===== src/rtl/intc_pkg.sv =====
// Shared types and defaults for the interrupt controller.
package intc_pkg;

  localparam int unsigned N_SRC_DEF = 4;
  localparam int unsigned VEC_W_DEF = 10;

  // Controller sequencing states
  typedef enum logic [1:0] {
    ST_IDLE    = 2'd0,
    ST_ENTER   = 2'd1,
    ST_SERVICE = 2'd2
  } intc_state_e;

  // Index width that stays legal for a single source
  function automatic int unsigned idx_width(input int unsigned n);
    return (n > 1) ? $clog2(n) : 1;
  endfunction

endpackage


===== src/rtl/prio_enc.sv =====
// Lowest-index-first priority encoder: idx names the lowest set request bit.
module prio_enc
  import intc_pkg::*;
#(
  parameter int unsigned N_SRC = N_SRC_DEF,
  parameter int unsigned IDX_W = idx_width(N_SRC)
) (
  input  logic [N_SRC-1:0] req,
  output logic             any,
  output logic [IDX_W-1:0] idx
);

  // Scan from the top down so the lowest set index is written last
  always_comb begin
    any = |req;
    idx = '0;
    for (int i = int'(N_SRC) - 1; i >= 0; i--) begin
      if (req[i]) begin
        idx = IDX_W'(i);
      end
    end
  end

endmodule


===== src/rtl/interrupt_ctrl.sv =====
// Multi-source interrupt controller: edge capture, pending/mask registers,
// fixed-priority selection and the entry/service handshake with the control unit.
module interrupt_ctrl
  import intc_pkg::*;
#(
  parameter int unsigned N_SRC      = N_SRC_DEF,
  parameter int unsigned VEC_W      = VEC_W_DEF,
  parameter int unsigned VEC_BASE   = 'h3C0,
  parameter int unsigned VEC_STRIDE = 16
) (
  input  logic             clk,
  input  logic             reset_n,
  input  logic [N_SRC-1:0] irq,
  input  logic             mask_we,
  input  logic [N_SRC-1:0] mask_in,
  input  logic             fin_interrup,
  output logic             s_interrup,
  output logic [VEC_W-1:0] vector,
  output logic             busy,
  output logic [N_SRC-1:0] pending
);

  localparam int unsigned IDX_W = idx_width(N_SRC);

  logic [N_SRC-1:0] r_irq_q;
  logic [N_SRC-1:0] r_pending;
  logic [N_SRC-1:0] r_mask;
  intc_state_e      r_state;
  logic [IDX_W-1:0] r_cur_idx;

  logic [N_SRC-1:0] w_rise;
  logic [N_SRC-1:0] w_elig;
  logic [N_SRC-1:0] w_clr;
  logic             w_any;
  logic [IDX_W-1:0] w_idx;
  logic             w_grant;
  logic [VEC_W-1:0] w_vec;

  assign w_rise  = irq & ~r_irq_q;
  assign w_elig  = r_pending & r_mask;
  assign w_grant = (r_state == ST_IDLE) && w_any;

  prio_enc #(
    .N_SRC (N_SRC),
    .IDX_W (IDX_W)
  ) u_prio_enc (
    .req (w_elig),
    .any (w_any),
    .idx (w_idx)
  );

  // One-hot clear of the granted pending bit
  always_comb begin
    w_clr = '0;
    for (int i = 0; i < int'(N_SRC); i++) begin
      w_clr[i] = w_grant && (w_idx == IDX_W'(i));
    end
  end

  // Edge detector history and pending bits; a new edge beats the grant clear
  always_ff @(posedge clk) begin
    if (!reset_n) begin
      r_irq_q   <= '0;
      r_pending <= '0;
    end else begin
      r_irq_q   <= irq;
      r_pending <= (r_pending & ~w_clr) | w_rise;
    end
  end

  // Enable mask written by software
  always_ff @(posedge clk) begin
    if (!reset_n) begin
      r_mask <= '0;
    end else if (mask_we) begin
      r_mask <= mask_in;
    end
  end

  // Entry sequencing: one ENTER cycle, then hold in SERVICE until end-of-interrupt
  always_ff @(posedge clk) begin
    if (!reset_n) begin
      r_state   <= ST_IDLE;
      r_cur_idx <= '0;
    end else begin
      unique case (r_state)
        ST_IDLE: begin
          if (w_any) begin
            r_state   <= ST_ENTER;
            r_cur_idx <= w_idx;
          end
        end
        ST_ENTER: begin
          r_state <= ST_SERVICE;
        end
        ST_SERVICE: begin
          if (fin_interrup) begin
            r_state <= ST_IDLE;
          end
        end
        default: begin
          r_state <= ST_IDLE;
        end
      endcase
    end
  end

  // Handler address wraps modulo 2^VEC_W by construction of the operand widths
  assign w_vec = VEC_W'(VEC_BASE) + VEC_W'(r_cur_idx) * VEC_W'(VEC_STRIDE);

  // Outputs decode only registered state, never the inputs
  assign s_interrup = (r_state == ST_ENTER);
  assign vector     = (r_state == ST_ENTER) ? w_vec : '0;
  assign busy       = (r_state != ST_IDLE);
  assign pending    = r_pending;

endmodule


===== config.mk =====
export PLATFORM = ihp-sg13g2
export DESIGN_NAME = interrupt_ctrl
export DESIGN_NICKNAME = d
export VERILOG_FILES = /design/src/rtl/intc_pkg.sv /design/src/rtl/prio_enc.sv /design/src/rtl/interrupt_ctrl.sv
export SDC_FILE = /design/constraint.sdc
export NUM_CORES = 1
export LEC_CHECK = 0
export ABC_AREA = 1
export BUFFER_PORTS_ARGS = -buffer_cell sg13g2_buf_2
export CAP_MARGIN = 20
export CORE_AREA = 25 25 88 91
export DETAILED_ROUTE_END_ITERATION = 7
export DIE_AREA = 0 0 113 116
export PLACE_DENSITY_LB_ADDON = 0.05
export SKIP_LAST_GASP = 1
export SYNTH_ARGS = -nofsm -noshare
export SYNTH_HDL_FRONTEND = slang
export SYNTH_SLANG_ARGS = --single-unit

===== constraint.sdc =====
create_clock -name clk -period 1.62 [get_ports clk]
set_input_delay 0.324 -clock clk [delete_from_list [all_inputs] [get_ports clk]]
set_output_delay 0.324 -clock clk [all_outputs]
set_load 0.05 [all_outputs]

Word-level counts from Yosys, hierarchy flattened:

Index checks and enable logic that the tools add are counted.
Widths: inputs -> output; s select.

* $add $sub $neg: 1
* multipliers: 0
* div/mod/pow operators: 0
* magnitude comparators: 0
* eq/ne operators: 7
* shift operators: 0
* muxes and demuxes: 8
* bitwise operators: 6
* reduce and logical (&&, ||, !) cells: 11

Operators by type and width (count)
* $and 4x4->4: 3
* $mux 2: 6
* $mux 10: 1
* $add 7x7->8 const A: 1
* $not 4->4: 2
* $eq 2x2->1 const B: 3
* $pmux 2 s3: 1
* $logic_and 1x1->1: 5
* $eq 2x1->1 const B: 2
* $logic_not 2->1: 2
* $ne 2x2->1 const B: 2
* $or 4x4->4: 1
* $reduce_and 2->1: 2
* $reduce_or 4->1: 1
* $reduce_bool 2->1: 1

* register bits: 16
* bits in latches: 0
* memory bits (writable): 0
* bits in read-only memories: 0
* output and inout bits: 16
* logic and storage cells: 38
* memories kept: 0

Logic depth before layout (Yosys ltp):

Gate-level depths: netlist (run 1).

* depth in word-level cells: 10
* mapped depth: 8

Cells and area by module:

A second synthesis (run 1) with hierarchy kept.

* cell total of the unflattened synthesis: 105
* area, all modules: 1478.7 um^2

By module, submodules not included
* interrupt_ctrl: instances 1, cells each 98, area each 1418.9 um^2, seq. area each 783.8 um^2
* prio_enc: instances 1, cells each 7, area each 59.9 um^2, seq. area each 0.0 um^2

Least setup slack after synthesis (run 1):

OpenSTA, ideal clock, no wires.

* kind: reg2out
* from: reg r_state[0]
* to: out vector[4]
* arrival time: 949 ps
* required time: 1296 ps
* path slack: 347 ps
* cell stages (with the launch flop): 4
* path through: dfrbpq_1 > inv_1 > nor2_1 > and2_1

* word-level cells in the longest chain between the ends: 2

Ends and longest elaborated chain
* from (decl): line interrupt_ctrl.sv:28 `intc_state_e r_state;`
* from (signal assigned): line interrupt_ctrl.sv:83 `r_state <= ST_IDLE;`
* from (signal assigned): line interrupt_ctrl.sv:89 `r_state <= ST_ENTER;`
* from (signal assigned): line interrupt_ctrl.sv:94 `r_state <= ST_SERVICE;`
* $eq 2x1->1
* named net s_interrup: line interrupt_ctrl.sv:17 `output logic s_interrup,`
* $mux 10: line interrupt_ctrl.sv:113 `assign vector = (r_state == ST_ENTER) ? w_vec : '0;`
* to (decl): line interrupt_ctrl.sv:18 `output logic [VEC_W-1:0] vector,`

The timed path passes the listed nets, and every way through them passes these cells.

Final worst setup path (run 1):

* from: reg r_state[0]
* to: out vector[5]

* word-level cells in the longest chain between the ends: 2

Ends and longest elaborated chain (line)
* $eq 2x1->1: interrupt_ctrl.sv:113
* $mux 10: interrupt_ctrl.sv:113

No other way between the ends.

==> results of run 1 <==
==> power groups by stage <==
stage               combinational (mW)  clock [mW]  sequential [mW]
floorplan                       0.0942           0            0.597
global placement                 0.141           0            0.585
detailed placement               0.141           0            0.585
CTS                              0.142       0.153            0.578
global route                     0.154       0.174            0.579
finish                           0.140       0.145            0.578
==> synth_stat cells (all sizes together) <==
| library cell | instances | share of area |
|---|---|---|
| nand2 | 22 | 0.12 |
| dfrbpq | 16 | 0.53 |
| inv | 16 | 0.062 |
| buf | 9 | 0.055 |
| o21ai | 7 | 0.043 |
| a21oi | 6 | 0.037 |
| nor2 | 5 | 0.029 |
| nand2b | 4 | 0.028 |
| nor2b | 4 | 0.029 |
| and2 | 2 | 0.012 |
| nand3 | 2 | 0.012 |
| nor3 | 2 | 0.017 |
| and3 | 1 | 0.0086 |
| nand3b | 1 | 0.0086 |
| tiehi | 1 | 0.0049 |
| tielo | 1 | 0.0049 |
==> through the flow <==
step	std cells	total power, mW	util
4_1_cts	137	0.873	0.448
3_5_place_dp	132	0.726	0.436
2_1_floorplan	117	0.692	-
6_report	137	0.862	0.448
3_3_place_gp	132	0.726	0.436
5_1_grt	137	0.907	0.448
==> final timing paths <==
kind / end / cells after the start
max: vector[5] / 4
max reg2reg: r_cur_idx[0] / 8
min reg2reg: pending[1] / 1
min: pending[1] / 1
==> flip-flops by register name, indices dropped and copies added, names as in the netlist <==
| name | flops |
|---|---|
| r_cur_idx | 2 |
| r_mask | 4 |
| r_irq_q | 4 |
| pending | 4 |
| r_state | 2 |
==> layout make-up <==
cell class | count | area (um^2)
inverter | 16 | 92.5
fill | 267 | 2220
tie | 20 | 145
multi-input combinational | 56 | 512
clock buffer | 5 | 45.4
timing repair buffer | 24 | 216
sequential | 16 | 784
==> kinds of logic (layout without fill, tap and decap cells) <==
kind of cell | Yosys count | count (layout) | share of synthesized area
DFF | 16 | 16 | 0.528
other | 2 | 20 | 0.00978
AOI/OAI and AO/OA | 13 | 13 | 0.0795
and+or+nand+nor | 43 | 43 | 0.265
buffers and inverters | 25 | 45 | 0.117
==> metal layers <==
layer   vias up  wire, um  GRT usage  share of wire
Metal3        4      1150     0.0468           0.44
Metal1      362         -          -              -
Metal4        0        10          0         0.0039
Metal5        -         0          0              0
Metal2      232      1430     0.0777           0.55
==> metrics.csv, run 1 <==
metric;value;unit
status;completed;
final worst path period need;1.20;ns
CP Buf/Inv Count;2;
Slew Viols, Final;0;
vias per std cell;4.36;
Ys Warns;1;
Setup TNS;0;ns
CP startpoint;r_state[0];
critical-path maximum fanout;7;
Clk network pwr share;0.168;
post-DP HPWL;2160;um
P&R area growth vs syn;20.9;%
maximum clock rate;834;MHz
first-pass GRT wire length;3970;um
drt drc;0;
dpl ws;0.619;ns
n_diodes;0;
vias in the first global route;655;
Worst Setup Slack, final;0.420;ns
VDD IR-drop max;2.61;mV
Fin. Hold Viols;0;
Critical-path top delay cell;dfrbpq_1;
Setup Viol. Count Final;0;
clock slew at reported path FFs;0.05;ns
internal cell power;0.672;mW
RSZ-0062 raised after global routing;false;
Die ar.;0.0131;mm^2
pwr/cell area;480;mW/mm^2
CP Class;register to output port;
largest net degree at the start of global routing;9;
max-fanout violation count;0;
CP delay by family, top;simple AND/OR/NAND/NOR gates;
Clk Latency, worst-skew pair;0.19;ns
sequential-to-total area share from yosys stat;0.528;
num ports;28;
Hold Path Origin;r_irq_q[1];
all-layer global routing usage;0.0304;
CTS tree;built;
CP Capture Type;output port;
#FFs+latches synth;16;
Starting DRT DRC Count;38;
gpl congestion;0.491;
Final Skew;0.00473;ns
largest stage delay on the critical path;0.20;ns
cell area after layout;0.00179;mm^2
RR Startpoint;pending[3];
antenna violations before repair;0;
H-tree depth;2;
Final Routed Wirelength;2590;um
Avg WL per Cell;18.9;um
die width;113;um
Initial Util;0.370;
synthesized area;0.00148;mm^2
commonest non-fill, non-tap cell in the layout;buf_2;
PostCTS Resize Cnt;0;
drt first pass iters;2;
crit path cell chain;inv_1 -> nor2_1 -> and2_1 -> buf_2;
CTS Buf Count;5;
Max-cap violations;0;
Worst-Margin Slew;0.208;ns
share of layout cells above drive strength 1;0.292;
hold slack;0.273;ns
# hold bufs at CTS;0;
FP Rows;17;
Port Buffers;23;
Cell Area, Placed;0.00175;mm^2
total gr overflow;0;
sw frac;0.220;
tapcell count;0;
synthesized instance count;99;
Leak;142;nW
total core area;0.00401;mm^2
clock buffer depth;2;
Slew HR;0.917;
Gate power share;0.162;
chip height;116;um
commonest cells after routing, fill and taps aside;28 x buf_2, 17 x nand2_1, 16 x dfrbpq_1, 16 x tiehi, 15 x inv_1;
worst endpoint required time;1.30;ns
Synth cell types;23;
Worst Path Arrival;0.88;ns
Routed Antenna Nets;0;
crit start category;register;
Reg power frac;0.670;
worst min-delay path category;register to register;
final period utilization;0.740;
Post-CTS Setup Repair Bufs;0;
vias post-DR;598;
Avg Synthesized Cell Area;15.0;um^2
CTS root buf;buf_2;
Layout Nets;151;
setup slack, reg-to-reg;0.86;ns
NetSw;0.190;mW
Clock Sink Count;16;
No activity file was read; power rests on OpenSTA's default activity.
==> run 2: changes to the inputs <==
clock period = 1.05 ns   (was 1.62 ns; I/O delays follow)
==> metrics.csv, run 2 (synthesis gave the netlist of run 1 again) <==
metric;value;unit;change
status;completed;;unchanged
Routed Antenna Nets;0;;unchanged
crit start category;register;;unchanged
crit path cell chain;inv_1 -> nor2_2 -> buf_2 -> buf_4;;was inv_1 -> nor2_1 -> and2_1 -> buf_2
commonest non-fill, non-tap cell in the layout;buf_2;;unchanged
P&R area growth vs syn;23.8;%;was 20.9%
max-fanout violation count;0;;unchanged
vias per std cell;4.49;;was 4.36
Clock Sink Count;16;;unchanged
Clk network pwr share;0.167;;was 0.168
Port Buffers;23;;unchanged
final period utilization;0.928;;
final worst path period need;0.974;ns;
NetSw;0.296;mW;was 0.190 mW
RSZ-0062 raised after global routing;true;;was false
CP Class;register to output port;;unchanged
Slew Viols, Final;0;;unchanged
clock buffer depth;2;;unchanged
Final Non-Filler Cells;138;;was 137
first-pass GRT wire length;3990;um;was 3970 um
Core Util, Final;0.458;;was 0.448
Slew HR;0.952;;was 0.917
clock slew at reported path FFs;0.05;ns;about the same
FP Rows;17;;unchanged
Final Skew;0.00412;ns;was 0.00473 ns
internal cell power;1.04;mW;was 0.672 mW
Worst Setup Slack, final;0.0757;ns;was 0.420 ns
Avg WL per Cell;19.0;um;was 18.9 um
H-tree depth;2;;unchanged
largest net degree at the start of global routing;9;;unchanged
CP Capture Type;output port;;unchanged
n_diodes;0;;unchanged
Reg power frac;0.666;;was 0.670
vias in the first global route;637;;was 655
worst min-delay path category;input pin to register;;was register to register
total core area;0.00401;mm^2;unchanged
Setup Viol. Count Final;0;;unchanged
Critical-path top delay cell;dfrbpq_2;;was dfrbpq_1
sw frac;0.221;;was 0.220
critical-path maximum fanout;5;;was 7
drt first pass iters;4;;was 2
maximum clock rate;1030;MHz;
drt drc;0;;unchanged
worst endpoint required time;0.84;ns;was 1.30 ns
Worst-Margin Slew;0.119;ns;was 0.208 ns
Worst Path Arrival;0.76;ns;was 0.88 ns
dpl ws;0.240;ns;was 0.619 ns
post-DP HPWL;2160;um;about the same
gpl congestion;0.491;;unchanged
Gate power share;0.167;;was 0.162
Initial Util;0.370;;unchanged
vias post-DR;619;;was 598
hold slack;0.171;ns;was 0.273 ns
CTS root buf;buf_2;;unchanged
Starting DRT DRC Count;11;;was 38
Fin. Hold Viols;0;;unchanged
pwr/cell area;730;mW/mm^2;was 480 mW/mm^2
Pwr Total;1.34;mW;was 0.862 mW
antenna violations before repair;0;;unchanged
largest stage delay on the critical path;0.20;ns;about the same
num ports;28;;unchanged
Layout Nets;152;;was 151
share of layout cells above drive strength 1;0.319;;was 0.292
chip height;116;um;unchanged
Final Routed Wirelength;2620;um;was 2590 um
Leak;140;nW;was 142 nW
Die ar.;0.0131;mm^2;unchanged
Max-cap violations;0;;unchanged
total gr overflow;0;;unchanged
Clk Latency, worst-skew pair;0.19;ns;about the same
Post-Place Cells;132;;unchanged
die width;113;um;unchanged
commonest cells after routing, fill and taps aside;25 x buf_2, 17 x nand2_1, 16 x tiehi;;was 28 x buf_2, 17 x nand2_1, 16 x dfrbpq_1, 16 x tiehi, 15 x inv_1
all-layer global routing usage;0.0312;;was 0.0304
CTS Buf Count;5;;unchanged
tapcell count;0;;unchanged
CTS tree;built;;unchanged
VDD IR-drop max;2.94;mV;was 2.61 mV
[run 2: per-layer routing]
metal | global-route usage | wire, um
Metal4 | 0 | 32
Metal5 | 0 | 0
Metal3 | 0.0512 | 1220
Metal2 | 0.0756 | 1370
[run 2: final cells by class]
cell class	count	area, um^2
Timing Repair Buffer	25	254
Sequential cell	16	786
Fill cell	266	2170
Clock buffer	5	45.4
Inverter	16	92.5
Tie cell	20	145
Multi-Input combinational cell	56	515
[run 2: power groups by stage]
| stage | logic, mW | clock network [mW] | registers [mW] |
|---|---|---|---|
| after floorplan | 0.146 | 0 | 0.922 |
| after global placement | 0.218 | 0 | 0.903 |
| after detailed placement | 0.219 | 0 | 0.903 |
| after CTS | 0.219 | 0.239 | 0.892 |
| after global routing | 0.246 | 0.272 | 0.895 |
| final | 0.224 | 0.224 | 0.892 |
[run 2: path summary, 6_finish.rpt]
kind | slack, ns | depth (start not counted) | end | startpoint
setup / recovery | 0.08 | 4 | vector[6] | r_state[0]
setup reg to reg | 0.29 | 6 | pending[2] | r_state[1]
hold reg to reg | 0.27 | 1 | pending[1] | r_irq_q[1]
hold / removal | 0.17 | 3 | r_irq_q[0] | irq[0]
[run 2: through the flow]
| step | instance area (um^2) | TNS, ns |
|---|---|---|
| floorplan | 1620 | 0 |
| global placement | 1750 | 0 |
| detailed placement | 1750 | 0 |
| CTS | 1800 | 0 |
| global route | 1840 | -0.0702 |
| finish | 1840 | 0 |
[run 2: repair_timing]
item | in CTS | in global routing
hold buffers | 0 | 0
resized for setup | 0 | 6
setup buffers | 0 | 1
setup endpoints to repair | 0 | 2
[run 2: worst max-delay path: cells and delay by family, from the launching register on]
family        cells  cell delay, ns
buf+inv           3            0.28
flops             1            0.20
simple gates      1            0.10
==> run 3: changes to the inputs <==
CTS_BUF_LIST = sg13g2_buf_16   (was not set)
clock period = 1.09 ns   (was 1.05 ns; I/O delays follow)
==> metrics.csv, run 3 (synthesis gave the netlist of run 1 again) <==
metric;value;unit;change
Starting DRT DRC Count;8;;was 11
drt drc;0;;unchanged
CP Capture Type;output port;;unchanged
Final Non-Filler Cells;137;;was 138
commonest cells after routing, fill and taps aside;24 x buf_2, 17 x nand2_1, 16 x dfrbpq_1, 16 x tiehi, 15 x inv_1;;was 25 x buf_2, 17 x nand2_1, 16 x tiehi
Cell Area, Placed;0.00175;mm^2;unchanged
Die ar.;0.0131;mm^2;unchanged
P&R area growth vs syn;33.5;%;was 23.8%
# hold bufs at CTS;0;;unchanged
Max-cap violations;0;;unchanged
Setup TNS;0;ns;unchanged
vias per std cell;4.53;;was 4.49
Clk Latency, worst-skew pair;0.13;ns;was 0.19 ns
clock buffer depth;2;;unchanged
Clock Sink Count;16;;unchanged
Final Skew;0.000959;ns;was 0.00412 ns
worst endpoint required time;0.87;ns;was 0.84 ns
largest net degree at the start of global routing;9;;unchanged
Core Util, Final;0.494;;was 0.458
drt first pass iters;2;;was 4
commonest non-fill, non-tap cell in the layout;buf_2;;unchanged
Fin. Hold Viols;0;;unchanged
Fill cells;257;;was 266
status;completed;;unchanged
critical-path maximum fanout;7;;was 5
Worst Setup Slack, final;0.126;ns;was 0.0757 ns
final period utilization;0.884;;
dpl ws;0.258;ns;was 0.240 ns
H-tree depth;2;;unchanged
vias post-DR;620;;was 619
share of layout cells above drive strength 1;0.307;;was 0.319
antenna violations before repair;0;;unchanged
CTS Buf Count;5;;unchanged
chip height;116;um;unchanged
PostCTS Resize Cnt;0;;unchanged
Routed Antenna Nets;0;;unchanged
Initial Util;0.370;;unchanged
maximum clock rate;1040;MHz;
num ports;28;;unchanged
post-DP HPWL;2170;um;was 2160 um
FP Rows;17;;unchanged
Worst Path Arrival;0.75;ns;was 0.76 ns
pwr/cell area;979;mW/mm^2;was 730 mW/mm^2
worst min-delay path category;input pin to register;;unchanged
VDD IR-drop max;6.28;mV;was 2.94 mV
Pwr Total;1.94;mW;was 1.34 mW
RSZ-0062 raised after global routing;false;;was true
Post-Place Cells;132;;unchanged
gpl congestion;0.491;;unchanged
total core area;0.00401;mm^2;unchanged
Port Buffers;23;;unchanged
Slew HR;0.951;;was 0.952
Final Routed Wirelength;2580;um;was 2620 um
first-pass GRT wire length;3940;um;was 3990 um
die width;113;um;unchanged
CTS tree;built;;unchanged
hold slack;0.235;ns;was 0.171 ns
clock slew at reported path FFs;0.02;ns;was 0.05 ns
crit start category;register;;unchanged
Avg WL per Cell;18.8;um;was 19.0 um
cell area after layout;0.00198;mm^2;was 0.00184 mm^2
Setup Viol. Count Final;0;;unchanged
Post-CTS Setup Repair Bufs;0;;unchanged
vias in the first global route;619;;was 637
CP Class;register to output port;;unchanged
Worst-Margin Slew;0.122;ns;was 0.119 ns
max-fanout violation count;0;;unchanged
tapcell count;0;;unchanged
Slew Viols, Final;0;;unchanged
total gr overflow;0;;unchanged
final worst path period need;0.964;ns;
Leak;137;nW;was 140 nW
CTS root buf;buf_16;;was buf_2
Layout Nets;151;;was 152
n_diodes;0;;unchanged
all-layer global routing usage;0.0303;;was 0.0312
==> run 3: power breakdown <==
group	total, mW	switching [mW]	internal (mW)
Clock	0.866	0.200	0.666
Combinational	0.209	0.142	0.0670
Sequential	0.865	0.0173	0.848
Total	1.94	0.360	1.58
==> run 3: layer usage <==
layer / routed length, um / track usage / vias to the layer above
Metal1: - / - / 368
Metal4: 5 / 0 / 0
Metal3: 1230 / 0.0518 / 2
Metal2: 1340 / 0.0710 / 250
Metal5: 0 / 0 / -
==> run 3: critical path: stages (launching register included) <==
cell,delay (ns)
dfrbpq_1,0.20
inv_1,0.05
nor2_2,0.11
and2_1,0.11
buf_2,0.14
==> run 3: worst paths after layout <==
check | from | end | slack, ns | cells after the start
max reg2reg | r_state[1] | pending[2] | 0.33 | 6
min | irq[0] | r_irq_q[0] | 0.24 | 3
max | r_state[0] | vector[5] | 0.13 | 4
min reg2reg | r_irq_q[1] | pending[1] | 0.27 | 1
==> run 3: layout make-up <==
| type | count | area [um^2] | share of cell area |
|---|---|---|---|
| Inverter | 16 | 92.5 | 0.0467 |
| Sequential cell | 16 | 784 | 0.396 |
| Multi-Input combinational cell | 56 | 515 | 0.260 |
| Clock buffer | 5 | 227 | 0.114 |
| Tie cell | 20 | 145 | 0.0733 |
| Timing Repair Buffer | 24 | 218 | 0.110 |
